File: src/rtl/mem_access_port_if.sv
// Signal bundle for mem_access_port: the core-side request/response signals
// and the arbiter-side lane. The slave modport is the port block's view; the
// master modport is the view of whatever drives it (core plus arbiter).
interface mem_access_port_if;
    // core side
    logic       start;
    logic       we;
    logic [7:0] addr;
    logic [7:0] wdata;
    logic       busy;
    logic       done;
    logic [7:0] rdata;
    logic       err;

    // arbiter side
    logic       mem_rden;
    logic       mem_wren;
    logic [7:0] mem_addr;
    logic [7:0] mem_din;
    logic       mem_acq;
    logic [7:0] mem_dq;

    modport master (
        output start,
        output we,
        output addr,
        output wdata,
        output mem_acq,
        output mem_dq,
        input  busy,
        input  done,
        input  rdata,
        input  err,
        input  mem_rden,
        input  mem_wren,
        input  mem_addr,
        input  mem_din
    );

    modport slave (
        input  start,
        input  we,
        input  addr,
        input  wdata,
        input  mem_acq,
        input  mem_dq,
        output busy,
        output done,
        output rdata,
        output err,
        output mem_rden,
        output mem_wren,
        output mem_addr,
        output mem_din
    );
endinterface

File: src/rtl/mem_access_port.sv
// mem_access_port: turns a single-cycle core load/store strobe into a held
// request toward a shared RAM arbiter, waits for the grant, counts out the
// fixed read latency and reports completion with a one-cycle done pulse.
//
// Optional feature: define MEM_PORT_TIMEOUT_EN to abort a request that is
// never granted within TIMEOUT_CYC REQ-state cycles (err pulse, no done).
// Without it err is tied low and REQ waits for the grant indefinitely.
//
// All outputs come straight from flops. The request lines and the address/
// data toward the arbiter are loaded on the accepting edge and left alone
// until the transaction finishes, so the arbiter sees a stable request.
module mem_access_port #(
    parameter int RD_LAT      = 2,
    parameter int TIMEOUT_CYC = 255
) (
    input  logic               clk,
    input  logic               rst,
    mem_access_port_if.slave   bus
);

    // Value loaded into the latency counter on the grant. WAIT then runs
    // RD_LAT cycles, so done lands RD_LAT+1 cycles after the grant sample.
    localparam logic [3:0] LAT_LOAD = 4'(RD_LAT - 1);

`ifdef MEM_PORT_TIMEOUT_EN
    // REQ-cycle count at which the request is abandoned.
    localparam logic [7:0] TIMEOUT_LAST = 8'(TIMEOUT_CYC - 1);
`endif

    typedef enum logic [1:0] {
        IDLE = 2'd0,
        REQ  = 2'd1,
        WAIT = 2'd2,
        DONE = 2'd3
    } state_t;

    state_t     state;
    state_t     state_next;

    // registered outputs and their next values
    logic       busy_q,  busy_next;
    logic       done_q,  done_next;
    logic       rden_q,  rden_next;
    logic       wren_q,  wren_next;
    logic [7:0] addr_q,  addr_next;
    logic [7:0] din_q,   din_next;
    logic [7:0] rdata_q, rdata_next;

    // internal state
    logic       we_q,        we_next;
    logic [3:0] lat_cnt,     lat_cnt_next;
    logic       req_first,   req_first_next;

`ifdef MEM_PORT_TIMEOUT_EN
    logic       err_q,   err_next;
    logic [7:0] req_cnt, req_cnt_next;
`endif

    // State register; reset drops straight back to IDLE, abandoning any
    // transaction in flight without a done or err pulse.
    always_ff @(posedge clk or posedge rst) begin
        if (rst) begin
            state <= IDLE;
        end else begin
            state <= state_next;
        end
    end

    // Next-state and next-output decode for the whole transaction sequence.
    always_comb begin
        state_next     = state;
        busy_next      = busy_q;
        done_next      = 1'b0;
        rden_next      = rden_q;
        wren_next      = wren_q;
        addr_next      = addr_q;
        din_next       = din_q;
        rdata_next     = rdata_q;
        we_next        = we_q;
        lat_cnt_next   = lat_cnt;
        req_first_next = req_first;
`ifdef MEM_PORT_TIMEOUT_EN
        err_next       = 1'b0;
        req_cnt_next   = req_cnt;
`endif

        case (state)
            IDLE: begin
                if (bus.start) begin
                    we_next        = bus.we;
                    addr_next      = bus.addr;
                    din_next       = bus.wdata;
                    wren_next      = bus.we;
                    rden_next      = ~bus.we;
                    busy_next      = 1'b1;
                    lat_cnt_next   = 4'd0;
                    req_first_next = 1'b1;
`ifdef MEM_PORT_TIMEOUT_EN
                    req_cnt_next   = 8'd0;
`endif
                    state_next     = REQ;
                end
            end

            REQ: begin
                // The first REQ cycle may still see a grant left over from a
                // previous owner of the lane, so the grant is only trusted
                // from the second REQ cycle on.
                req_first_next = 1'b0;
                if (!req_first && bus.mem_acq) begin
                    lat_cnt_next = LAT_LOAD;
                    state_next   = WAIT;
                end
`ifdef MEM_PORT_TIMEOUT_EN
                else if (req_cnt == TIMEOUT_LAST) begin
                    err_next     = 1'b1;
                    rden_next    = 1'b0;
                    wren_next    = 1'b0;
                    busy_next    = 1'b0;
                    req_cnt_next = 8'd0;
                    state_next   = IDLE;
                end else begin
                    req_cnt_next = req_cnt + 8'd1;
                end
`endif
            end

            WAIT: begin
                // The grant is not looked at here: once granted, the access
                // runs to completion even if the arbiter drops acq early.
                if (lat_cnt == 4'd0) begin
                    if (!we_q) begin
                        rdata_next = bus.mem_dq;
                    end
                    done_next  = 1'b1;
                    rden_next  = 1'b0;
                    wren_next  = 1'b0;
                    state_next = DONE;
                end else begin
                    lat_cnt_next = lat_cnt - 4'd1;
                end
            end

            DONE: begin
                // Requests were already dropped on entry; this cycle plus the
                // IDLE cycle guarantee a gap before the next request.
                busy_next  = 1'b0;
                state_next = IDLE;
            end

            default: begin
                busy_next  = 1'b0;
                rden_next  = 1'b0;
                wren_next  = 1'b0;
                state_next = IDLE;
            end
        endcase
    end

    // Output and datapath registers, cleared to all-zero by reset.
    always_ff @(posedge clk or posedge rst) begin
        if (rst) begin
            busy_q    <= 1'b0;
            done_q    <= 1'b0;
            rden_q    <= 1'b0;
            wren_q    <= 1'b0;
            addr_q    <= 8'h00;
            din_q     <= 8'h00;
            rdata_q   <= 8'h00;
            we_q      <= 1'b0;
            lat_cnt   <= 4'd0;
            req_first <= 1'b0;
        end else begin
            busy_q    <= busy_next;
            done_q    <= done_next;
            rden_q    <= rden_next;
            wren_q    <= wren_next;
            addr_q    <= addr_next;
            din_q     <= din_next;
            rdata_q   <= rdata_next;
            we_q      <= we_next;
            lat_cnt   <= lat_cnt_next;
            req_first <= req_first_next;
        end
    end

`ifdef MEM_PORT_TIMEOUT_EN
    // Timeout bookkeeping: REQ-cycle counter and the err pulse flop.
    always_ff @(posedge clk or posedge rst) begin
        if (rst) begin
            err_q   <= 1'b0;
            req_cnt <= 8'd0;
        end else begin
            err_q   <= err_next;
            req_cnt <= req_cnt_next;
        end
    end

    assign bus.err = err_q;
`else
    assign bus.err = 1'b0;
`endif

    assign bus.busy     = busy_q;
    assign bus.done     = done_q;
    assign bus.rdata    = rdata_q;
    assign bus.mem_rden = rden_q;
    assign bus.mem_wren = wren_q;
    assign bus.mem_addr = addr_q;
    assign bus.mem_din  = din_q;

endmodule

File: src/flat_wrapper.sv
// flat-port wrapper written by rule: the top's interface ports become plain ports
module mem_access_port_flat 
#(
    parameter int RD_LAT      = 2,
    parameter int TIMEOUT_CYC = 255
)
  (clk, rst, bus_start, bus_we, bus_addr, bus_wdata, bus_mem_acq, bus_mem_dq, bus_busy, bus_done, bus_rdata, bus_err, bus_mem_rden, bus_mem_wren, bus_mem_addr, bus_mem_din);
  mem_access_port_if bus_i ();
  input  logic clk;
  input  logic rst;
  input wire logic [$bits(bus_i.start)-1:0] bus_start;
  input wire logic [$bits(bus_i.we)-1:0] bus_we;
  input wire logic [$bits(bus_i.addr)-1:0] bus_addr;
  input wire logic [$bits(bus_i.wdata)-1:0] bus_wdata;
  input wire logic [$bits(bus_i.mem_acq)-1:0] bus_mem_acq;
  input wire logic [$bits(bus_i.mem_dq)-1:0] bus_mem_dq;
  output wire logic [$bits(bus_i.busy)-1:0] bus_busy;
  output wire logic [$bits(bus_i.done)-1:0] bus_done;
  output wire logic [$bits(bus_i.rdata)-1:0] bus_rdata;
  output wire logic [$bits(bus_i.err)-1:0] bus_err;
  output wire logic [$bits(bus_i.mem_rden)-1:0] bus_mem_rden;
  output wire logic [$bits(bus_i.mem_wren)-1:0] bus_mem_wren;
  output wire logic [$bits(bus_i.mem_addr)-1:0] bus_mem_addr;
  output wire logic [$bits(bus_i.mem_din)-1:0] bus_mem_din;
  assign bus_i.start = bus_start;
  assign bus_i.we = bus_we;
  assign bus_i.addr = bus_addr;
  assign bus_i.wdata = bus_wdata;
  assign bus_i.mem_acq = bus_mem_acq;
  assign bus_i.mem_dq = bus_mem_dq;
  assign bus_busy = bus_i.busy;
  assign bus_done = bus_i.done;
  assign bus_rdata = bus_i.rdata;
  assign bus_err = bus_i.err;
  assign bus_mem_rden = bus_i.mem_rden;
  assign bus_mem_wren = bus_i.mem_wren;
  assign bus_mem_addr = bus_i.mem_addr;
  assign bus_mem_din = bus_i.mem_din;
  mem_access_port #(.RD_LAT(RD_LAT), .TIMEOUT_CYC(TIMEOUT_CYC)) u_core (.clk(clk), .rst(rst), .bus(bus_i));
endmodule
File: config.mk
export PLATFORM = asap7
export DESIGN_NAME = mem_access_port_flat
export DESIGN_NICKNAME = d
export VERILOG_FILES = /design/src/rtl/mem_access_port_if.sv /design/src/rtl/mem_access_port.sv /design/src/flat_wrapper.sv
export SDC_FILE = /design/constraint.sdc
export NUM_CORES = 1
export LEC_CHECK = 0
export BUFFER_PORTS_ARGS = -buffer_cell BUFx4_ASAP7_75t_R
export CORE_MARGIN = 1.2
export CORE_UTILIZATION = 56
export CORNER = BC
export CTS_CLUSTER_DIAMETER = 25
export CTS_CLUSTER_SIZE = 30
export DETAILED_ROUTE_END_ITERATION = 12
export PLACE_DENSITY = 0.86
export SYNTH_ARGS = -nofsm -noshare
export SYNTH_HDL_FRONTEND = slang
export SYNTH_SLANG_ARGS = --single-unit
File: constraint.sdc
# times in ps, capacitances in fF
create_clock -name clk -period 465 [get_ports clk]
set_clock_uncertainty 20 [all_clocks]
set_input_delay 93 -clock clk [delete_from_list [all_inputs] [get_ports clk]]
set_output_delay 93 -clock clk [all_outputs]
set_load 2 [all_outputs]
# Yosys cells after proc, flatten, opt, wreduce, memory -nomap -nowiden
# Index checks and enable logic that the tools add are counted.
[totals]
regBits = 36
input_bits = 29
[classes]
add_sub_neg = 1
eq_ne = 7
muxes = 18
bitwise_logic = 2
n_reduce_logical = 15
[ops]
columns = ["op", "count"]
rows = [
  ["2-to-1 mux 4 bit", 3],
  ["one-hot mux 4 bit (3 select lines)", 1],
  ["AND reduction 3 bit", 3],
  ["one-hot mux 1 bit (2 select lines)", 4],
  ["one-hot mux 2 bit (4 select lines)", 1],
  ["2-to-1 mux 1 bit", 6],
  ["2-to-1 mux 2 bit", 3],
  ["AND reduction 2 bit", 3],
  ["nonzero test 2 bit", 3],
  ["== test 2 bit (second input constant)", 2],
  ["logical NOT 4 bit", 1],
  ["!= test 2 x 1 -> 1 bit (second input constant)", 2],
  ["!= test 2 bit (second input constant)", 2],
  ["AND reduction 4 bit", 1],
  ["subtractor 4 x 1 -> 4 bit (second input constant)", 1],
  ["nonzero test 3 bit", 1],
  ["== test 2 x 1 -> 1 bit (second input constant)", 1],
  ["logical NOT 2 bit", 1],
  ["inverter 1 bit", 2],
  ["logical AND 1 bit", 1],
  ["logical NOT 1 bit", 1],
]

# Depth between registers and ports, before layout
# Gate-level depths: netlist of the first run.
[logic_depth]
ltp_word = 4
ltp_mapped = 6
mapped_depth_nobuf = 5

# Least setup slack after synthesis of the first run
# Ideal clock, no wire load.
[synth_path]
kind = "input-to-reg"
start = "in bus_start"
end = "reg u_core.addr_q[0] (netlist: u_core.bus.mem_addr[0])"
arrival_ps = 184.2
t_required_ps = 430.3
setup_slack_ps = 246.2
stages = 6
cell_sequence = "NAND2x1 OR2x2 BUFx3 BUFx4f NAND2x1 OA21x2"
[synth_between]
elab_chain_len = 1
[synth_rtl]
columns = ["element", "line_no", "source"]
rows = [
  ["start, declared", "flat_wrapper.sv:11", "input wire logic [$bits(bus_i.start)-1:0] bus_start;"],
  ["AND reduction 2 bit (no source line)", "-", ""],
  ["end signal, assigned", "mem_access_port.sv:178", "addr_q <= addr_next;"],
  ["end, declared", "mem_access_port.sv:45", "logic [7:0] addr_q, addr_next;"],
]
# No other way between the ends.
# A chain may end at the register's enable or synchronous reset.

# Final worst setup path of the first run
[layout_path]
start = "reg u_core.busy_q (netlist: u_core.bus.busy)"
end = "out bus_busy"
[layout_lines]
columns = ["element", "line_no", "source"]
rows = [
  ["start, declared", "mem_access_port.sv:41", "logic busy_q, busy_next;"],
  ["start signal, assigned", "mem_access_port.sv:174", "busy_q <= busy_next;"],
  ["end, declared", "flat_wrapper.sv:17", "output wire logic [$bits(bus_i.busy)-1:0] bus_busy;"],
]
# No word-level cell between the ends.

==> results of run 1 <==
[synth_stat cells, drive strengths merged]
master	n
AND2	5
AO21	7
AO31	1
AOI21	3
BUF	7
DFFASRHQN	36
INV	36
NAND2	30
NOR2	3
OA21	27
OA211	1
OA31	1
OAI21	3
OR2	2
OR4	1
OR5	1
TIEHI	1
TIELO	1
[worst max-delay path, delay by kind of cell (launching register included)]
kind | cells | cell delay [ps]
DFF | 1 | 51
buffers and inverters | 2 | 28
[final cells by class]
cell class                 count  area share [%]
sequential                    36            41.3
multi-input combinational     85            25.5
clock buffer                   8            2.08
tap                           46            4.06
inverter                      36            4.81
tie                           37            4.90
timing repair buffer          56            17.3
[flip-flops by register name (all words and copies together), names as in the netlist]
signal / count
u_core.bus.rdata: 8
u_core.req_first: 1
u_core.lat_cnt: 4
u_core.bus.mem_wren: 1
u_core.bus.mem_rden: 1
u_core.bus.mem_addr: 8
u_core.bus.done: 1
u_core.we_q: 1
u_core.bus.mem_din: 8
u_core.state: 2
u_core.bus.busy: 1
[routing by layer]
metal	global-route usage [%]	vias up
M1	-	648
M6	0	0
M2	15.7	840
M7	0	-
M5	2.48	0
M4	3.52	31
M3	11.8	104
[worst min-delay path by stage]
stage                              to               from  slack, ps
finish              u_core.lat_cnt[3]  u_core.lat_cnt[3]         21
floorplan                 u_core.we_q        u_core.we_q         18
global placement    u_core.lat_cnt[3]  u_core.lat_cnt[3]         20
detailed placement  u_core.lat_cnt[3]  u_core.lat_cnt[3]         21
global route        u_core.lat_cnt[3]  u_core.lat_cnt[3]         22
CTS                 u_core.lat_cnt[3]  u_core.lat_cnt[3]         21
[through the flow]
step           setup WS, ps  std cells
6_report                236        304
5_1_grt                 230        304
4_1_cts                 235        304
3_5_place_dp            197        296
3_3_place_gp            198        296
2_1_floorplan           246        201
[logic make-up (layout without fill, tap and decap cells)]
kind of cell           count (synthesis)  after routing  share of synthesized area, %
AO/OA/AOI/OAI                         43             43                          18.9
other                                  2             37                         0.356
flip-flops                            36             36                          55.5
AND/OR/NAND/NOR                       42             42                          15.4
buffers and inverters                 43            100                          9.90
[power by group through the flow]
stage          registers [mW]  clock network [mW]  logic (mW)
2_1_floorplan           0.237                   0       0.210
3_3_place_gp            0.242                   0       0.297
3_5_place_dp            0.242                   0       0.300
4_1_cts                 0.239              0.0665       0.301
5_1_grt                 0.243              0.0696       0.313
6_report                0.238              0.0653       0.299
==> metrics.csv, run 1 <==
metric;value;unit
setup TNS;0;ps
sequential area share after synthesis;55.5;%
die span in y;9.03;µm
# Post-CTS Setup Buffers;0;
post-cts repair resize count;0;
top post-synthesis cells by area;DFFASRHQNx1, OA21x2, NAND2x1, INVx1, AO21x1;
Avg Cell Area, Syn;0.148;µm²
Least-Margin Pin Slew;217;ps
post-layout util;81.4;%
Hold WC Path Type;flop to flop;
Reg power frac;39.5;%
share of layout cells above drive strength 1;40.3;%
R2R Path Start;u_core.state[1];
CTS tree;done;
# diodes;0;
#FFs+latches synth;36;
H-Tree Depth;2;
drt drc;0;
Placed Area;32.3;µm²
Cell Chain, Critical Path;INVx1 -> BUFx4;
register area;13.6;µm²
final instance area;33.0;µm²
Layout area overhead;34.3;%
CTS Sinks;36;
most frequent cells in the layout;BUFx4, DFFASRHQNx1, TIEHIx1;
Design Power;603;µW
Int Pwr;395;µW
Syn Inst Count;166;
first drt pass iteration count;4;
vias per cell;5.34;
Pins Over Slew Limit;0;
combinational share of power;49.6;%
CTS Root Buffer Type;BUFx2;
gr ovfl total;0;
Clk pwr share;10.8;%
DP HPWL;331;µm
via count of the first global-routing pass;1524;
cells on worst reg2reg path;4;
M3 WL;184;µm
clk slew on worst S/H paths;21;ps
M4 wire length;56;µm
Net Sw Power;208;µW
Ports;58;
commonest non-fill, non-tap cell in the layout;BUFx4;
internal reg-to-reg setup slack;240;ps
number of CTS-inserted buffers;5;
dominant cell type by area after synthesis;DFFASRHQNx1;
hold buffers post-CTS;0;
Final #Nets;286;
Multi-input gate area;8.43;µm²
later-pin clock latency in the skew report;37;ps
final count of hold timing violations;0;
startpoint types;flop;
Placer Congestion;0.498;
Max VDD drop;0.00555;V
DIE AREA;81.5;µm²
pin count of the biggest net entering global routing;37;
Clock Path Buffers;2;
reg2reg end;u_core.we_q;
Final ANT Viol Nets;0;
Critical Path Sink;bus_busy;
CP max stage delay;51;ps
crit end category;output pin;
initial core utilization;60.6;%
vias post-DR;1623;
pwr dens;18300;nW/µm²
top cell type's share of synthesized area;55.5;%
switch share;34.5;%
drt wl/cell;1.40;µm
Fmax achieved;4370;MHz
Max Used Layer;M5;
WHS Path Cells;1;
slowest stage cell, crit path;DFFASRHQNx1;
# rows;23;
Worst EP arrival;116;ps
die width;9.03;µm
Leak;16.0;nW
CP required;352;ps
wl on M2;163;µm
overall routing resource usage;6.74;%
run status;completed;
Crit Path Class;flop to output pin;
RSZ-0062 raised after global routing;no;
relative slew slack;32.3;%
fill cell count;204;
synthesized cell area;24.6;µm²
input/output buffers;56;
hold_ws;20.8;ps
Iteration-0 DRC Markers;24;
Ys Warns;1;
Setup crit start;u_core.bus.busy;
first-pass GRT wire length;687;µm
worst-path fanout max;3;
Core Region;40.6;µm²
Tcrit/Tclk final;49.2;%
# setup viols final;0;
Distinct cells, synth;24;
Maximum Capacitance Violations;0;
drt total wl;427;µm
crit path time final;229;ps
Power figures use the tool's default switching activity.
==> inputs of run 2 (changes only) <==
Settings changed: ABC_AREA from default to 1, CORE_UTILIZATION 56 to 48, PLACE_DENSITY 0.86 to 0.78.
Clock period 465 ps to 190 ps, I/O delays scaled along.
==> metrics.csv, run 2 <==
metric;value;unit
#FFs+latches synth;36;
Crit Path Class;flop to flop;
Adder-Cell Fraction of Synth Area;0;%
most common cell in the netlist;INVx1;
hold endpoint;u_core.state[0];
Compound-Gate Fraction of Synth Area;12.7;%
top post-synthesis cells by area;DFFASRHQNx1, NAND2x1, NOR2x1, INVx1, AO21x1;
run status;completed;
synthesized-area fraction occupied by and/or/nand/nor cells;25.2;%
startpoint types;flop;
dpl ws;10.1;ps
# rows;26;
top cell type's share of synthesized area;51.6;%
later-pin clock latency in the skew report;39;ps
drt wl/cell;1.37;µm
Final ANT Viol Nets;0;
crit end category;flop;
DP HPWL;377;µm
PnR worst setup slack;7.45;ps
drt total wl;500;µm
min-delay src;bus_mem_acq;
M3 WL;240;µm
Placer Congestion;0.523;
clk slew on worst S/H paths;27;ps
gr ovfl total;0;
Post-synth top cells;INVx1, DFFASRHQNx1, NAND2x1, NOR2x1, AO21x1;
Least-Margin Pin Slew;83.2;ps
Maximum Capacitance Violations;0;
M4 wire length;45;µm
cells on worst reg2reg path;7;
RSZ-0062 raised after global routing;no;
CTS Sinks;36;
number of CTS-inserted buffers;5;
Pins Over Slew Limit;0;
Clock Path Buffers;2;
internal reg-to-reg setup slack;7;ps
Worst EP arrival;189;ps
Layout area overhead;44.6;%
# setup viols final;0;
synthesized cell area;26.5;µm²
hold_ws;2.82;ps
Hold WC Path Type;input port to flop;
drt drc;0;
fraction of registers with async set/reset;100;%
Distinct cells, synth;22;
dominant cell type by area after synthesis;DFFASRHQNx1;
Ys Warns;1;
largest family of logic cells by synthesized area;simple AND/OR/NAND/NOR gates;
CP required;197;ps
fill cell count;276;
Core Region;51.6;µm²
WHS Path Cells;3;
worst-path fanout max;8;
pwr dens;45200;nW/µm²
Max Used Layer;M5;
vias post-DR;1921;
CTS tree;done;
final count of hold timing violations;0;
Syn Inst Count;183;
wl on M2;177;µm
Final #Nets;341;
sequential area share after synthesis;51.6;%
first drt pass iteration count;2;
initial core utilization;51.3;%
input/output buffers;56;
Leak;18.6;nW
post-cts repair resize count;0;
Fmax achieved;5480;MHz
R2R Path Start;u_core.state[0];
Design Power;1.73;mW
Iteration-0 DRC Markers;45;
# diodes;0;
Setup crit start;u_core.state[0];
via count of the first global-routing pass;1909;
commonest non-fill, non-tap cell in the layout;BUFx4;
pin count of the biggest net entering global routing;37;
CTS Root Buffer Type;BUFx2;
xor/xnor cell area share of the yosys netlist;0;%
H-Tree Depth;2;
DIE AREA;96.5;µm²
Ports;58;
Max VDD drop;0.0100;V
Avg Cell Area, Syn;0.145;µm²
die width;9.83;µm
relative slew slack;74.0;%
vias per cell;5.26;
Main synth FF type;DFFASRHQNx1;
most frequent cells in the layout;BUFx4, INVx1, DFFASRHQNx1, TIEHIx1, BUFx2;
overall routing resource usage;6.84;%
Tcrit/Tclk final;96.1;%
share of layout cells above drive strength 1;35.8;%
first-pass GRT wire length;858;µm
crit path time final;183;ps
die span in y;9.83;µm
reg2reg end;u_core.bus.rdata[4];
[run 2: cell types whose count changed after synthesis, sizes merged, moves of 2 or more]
cell / previous run / this run
AO21: 7 / 18
INV: 36 / 38
NAND2: 30 / 28
NAND3: 0 / 9
NOR2: 3 / 23
OA21: 27 / 0
OAI21: 3 / 12
OR2: 2 / 0
[run 2: repair_timing]
item	4_1_cts	5_1_grt
endpoints found under the setup margin	0	7
setup buffers	0	2
endpoints found under the hold margin	27	0
hold buffers	25	0
[run 2: worst max path at each step]
stage	end	slack [ps]	cells after the start
floorplan	u_core.bus.rdata[5]	-2	7
global placement	u_core.lat_cnt[0]	13	7
detailed placement	u_core.bus.rdata[4]	10	7
CTS	u_core.bus.rdata[4]	5	7
global route	u_core.bus.rdata[4]	0.4	7
finish	u_core.bus.rdata[4]	7	7
[run 2: critical path: stages (launching register included)]
cell	delay, ps
DFFASRHQNx1	59
INVx4	11
NOR2x2	10
NAND2x2	12
NOR2x2	13
NAND2x2	23
NAND2x1	11
NAND2x1	9
[run 2: metrics by stage]
| step | area (µm²) | util [%] | std cells | setup TNS [ps] |
|---|---|---|---|---|
| floorplan | 28.0 | - | 218 | -17.9 |
| global placement | 35.3 | 68.6 | 330 | 0 |
| detailed placement | 35.3 | 68.6 | 330 | 0 |
| CTS | 38.1 | 73.9 | 363 | 0 |
| global route | 38.3 | 74.2 | 365 | 0 |
| finish | 38.3 | 74.2 | 365 | 0 |
[run 2: metal layers]
layer	track usage, %	up-vias
M6	0	0
M4	2.77	42
M1	-	767
M3	13.4	110
M7	0	-
M5	3.43	0
M2	14.0	1002
[run 2: kinds of logic after synthesis]
group | Yosys count
and+or+nand+nor | 66
buffers and inverters | 46
DFF | 36
other | 2
AOI/OAI and AO/OA | 33
[run 2: final cells by class]
type | count | area [µm²] | share of cell area, %
clock buffer | 7 | 0.831 | 2.17
clock inverter | 1 | 0.102 | 0.267
inverter | 38 | 1.71 | 4.46
multi-input combinational | 99 | 10.0 | 26.2
sequential | 36 | 13.6 | 35.7
tap | 52 | 1.52 | 3.96
tie | 37 | 1.62 | 4.23
timing repair buffer | 95 | 8.82 | 23.0
[run 2: power by group]
part / switching (mW) / internal [mW]
registers: 0.0987 / 0.472
logic: 0.489 / 0.457
clock network: 0.104 / 0.111
total: 0.692 / 1.04
==> inputs of run 3 (changes only) <==
Settings changed: ABC_AREA 1 to default, CORE_UTILIZATION 48 to 47, PLACE_DENSITY 0.78 to 0.87, SETUP_SLACK_MARGIN from default to 10.0.
==> metrics.csv, run 3 (synthesis results as in run 1) <==
metric;value;unit
H-Tree Depth;2;
number of CTS-inserted buffers;5;
Final #Nets;334;
R2R Path Start;u_core.state[1];
Clock Path Buffers;2;
Design Power;1.64;mW
DP Cell Count;310;
hold_ws;5.23;ps
DP HPWL;368;µm
# diodes;0;
# setup viols final;0;
gr ovfl total;0;
Worst EP arrival;188;ps
vias per cell;5.31;
pwr dens;43800;nW/µm²
Max VDD drop;0.00915;V
internal reg-to-reg setup slack;8;ps
Placer Congestion;0.528;
Ports;58;
startpoint types;flop;
crit path time final;182;ps
Final ANT Viol Nets;0;
Least-Margin Pin Slew;82.8;ps
Pins Over Slew Limit;0;
Leak;19.8;nW
wl on M2;168;µm
later-pin clock latency in the skew report;39;ps
M3 WL;270;µm
Finished Layout Cells;358;
Hold WC Path Type;input port to asynchronous set/reset pin;
input/output buffers;56;
Core Region;50.4;µm²
die width;9.63;µm
cells on worst reg2reg path;4;
CTS tree;done;
fill cell count;242;
die span in y;9.63;µm
Maximum Capacitance Violations;0;
first-pass GRT wire length;807;µm
DIE AREA;92.8;µm²
setup TNS;0;ps
Fmax achieved;5490;MHz
pin count of the biggest net entering global routing;37;
Tcrit/Tclk final;95.8;%
Iteration-0 DRC Markers;33;
clk slew on worst S/H paths;27;ps
drt drc;0;
share of layout cells above drive strength 1;49.7;%
PnR worst setup slack;7.90;ps
Crit Path Class;flop to flop;
dpl ws;10.1;ps
CP required;196;ps
vias post-DR;1900;
worst-path fanout max;14;
crit end category;flop;
drt wl/cell;1.47;µm
run status;completed;
most frequent cells in the layout;BUFx4, DFFASRHQNx1, TIEHIx1;
relative slew slack;74.1;%
first drt pass iteration count;3;
initial core utilization;48.8;%
via count of the first global-routing pass;1818;
RSZ-0062 raised after global routing;yes;
drt total wl;525;µm
CTS Root Buffer Type;BUFx2;
CTS Sinks;36;
M4 wire length;53;µm
final count of hold timing violations;0;
# rows;26;
Layout area overhead;52.3;%
reg2reg end;u_core.bus.rdata[1];
overall routing resource usage;7.02;%
commonest non-fill, non-tap cell in the layout;BUFx4;
run 3: cell count changes in the layout (fill, tap and decap cells not counted), sizes merged, moves of 2 or more:
cell,before,now
NAND2,28,30
BUF,102,111
OA21,0,27
NAND3,9,0
INV,39,37
OR2,0,2
OAI21,12,3
AO21,18,7
NOR2,23,3
run 3: how the worst max path moves through the flow:
stage / from / to / slack [ps]
2_1_floorplan: u_core.lat_cnt[2] / u_core.bus.rdata[0] / 6
3_3_place_gp: u_core.lat_cnt[3] / u_core.bus.rdata[0] / 10
3_5_place_dp: u_core.lat_cnt[3] / u_core.bus.rdata[6] / 10
4_1_cts: u_core.lat_cnt[3] / u_core.bus.rdata[2] / 8
5_1_grt: u_core.state[0] / u_core.bus.rdata[3] / 3
6_report: u_core.state[1] / u_core.bus.rdata[1] / 8
run 3: layout make-up:
cell class,count,area [µm²],area share [%]
sequential,36,13.6,36.4
tie,37,1.62,4.32
tap,52,1.52,4.05
clock inverter,1,0.102,0.272
inverter,36,1.59,4.24
multi-input combinational,85,8.43,22.5
clock buffer,7,0.831,2.22
timing repair buffer,104,9.74,26.0
run 3: worst max-delay path, stage by stage (launching register included):
cell and delay [ps]:
DFFASRHQNx1 60, OR5x1 40, BUFx6f 20, NAND2x1 10, OA21x2 17
run 3: routing by layer:
layer	GRT usage, %	part of all wire, %
M4	3.15	10
M5	3.56	6.3
M3	14.7	51
M6	0	0
M2	13.0	32
M7	0	0
run 3: stage by stage:
| stage | util, % | area (µm²) |
|---|---|---|
| floorplan | - | 26.4 |
| global placement | 66.2 | 33.4 |
| detailed placement | 66.2 | 33.4 |
| CTS | 72.1 | 36.3 |
| global route | 74.3 | 37.5 |
| finish | 74.3 | 37.5 |
run 3: power breakdown:
part	internal (mW)	switching [mW]
combinational	0.500	0.354
clock	0.111	0.102
sequential	0.473	0.101
total	1.08	0.556
run 3: timing repair:
item / in CTS / in global routing
setup buffers: 2 / 10
pin swaps: 2 / 0
hold buffers: 24 / 2
gates resized for setup: 1 / 3
endpoints found under the hold margin: 24 / 2
setup endpoints to repair: 25 / 34
cloned: 1 / 1
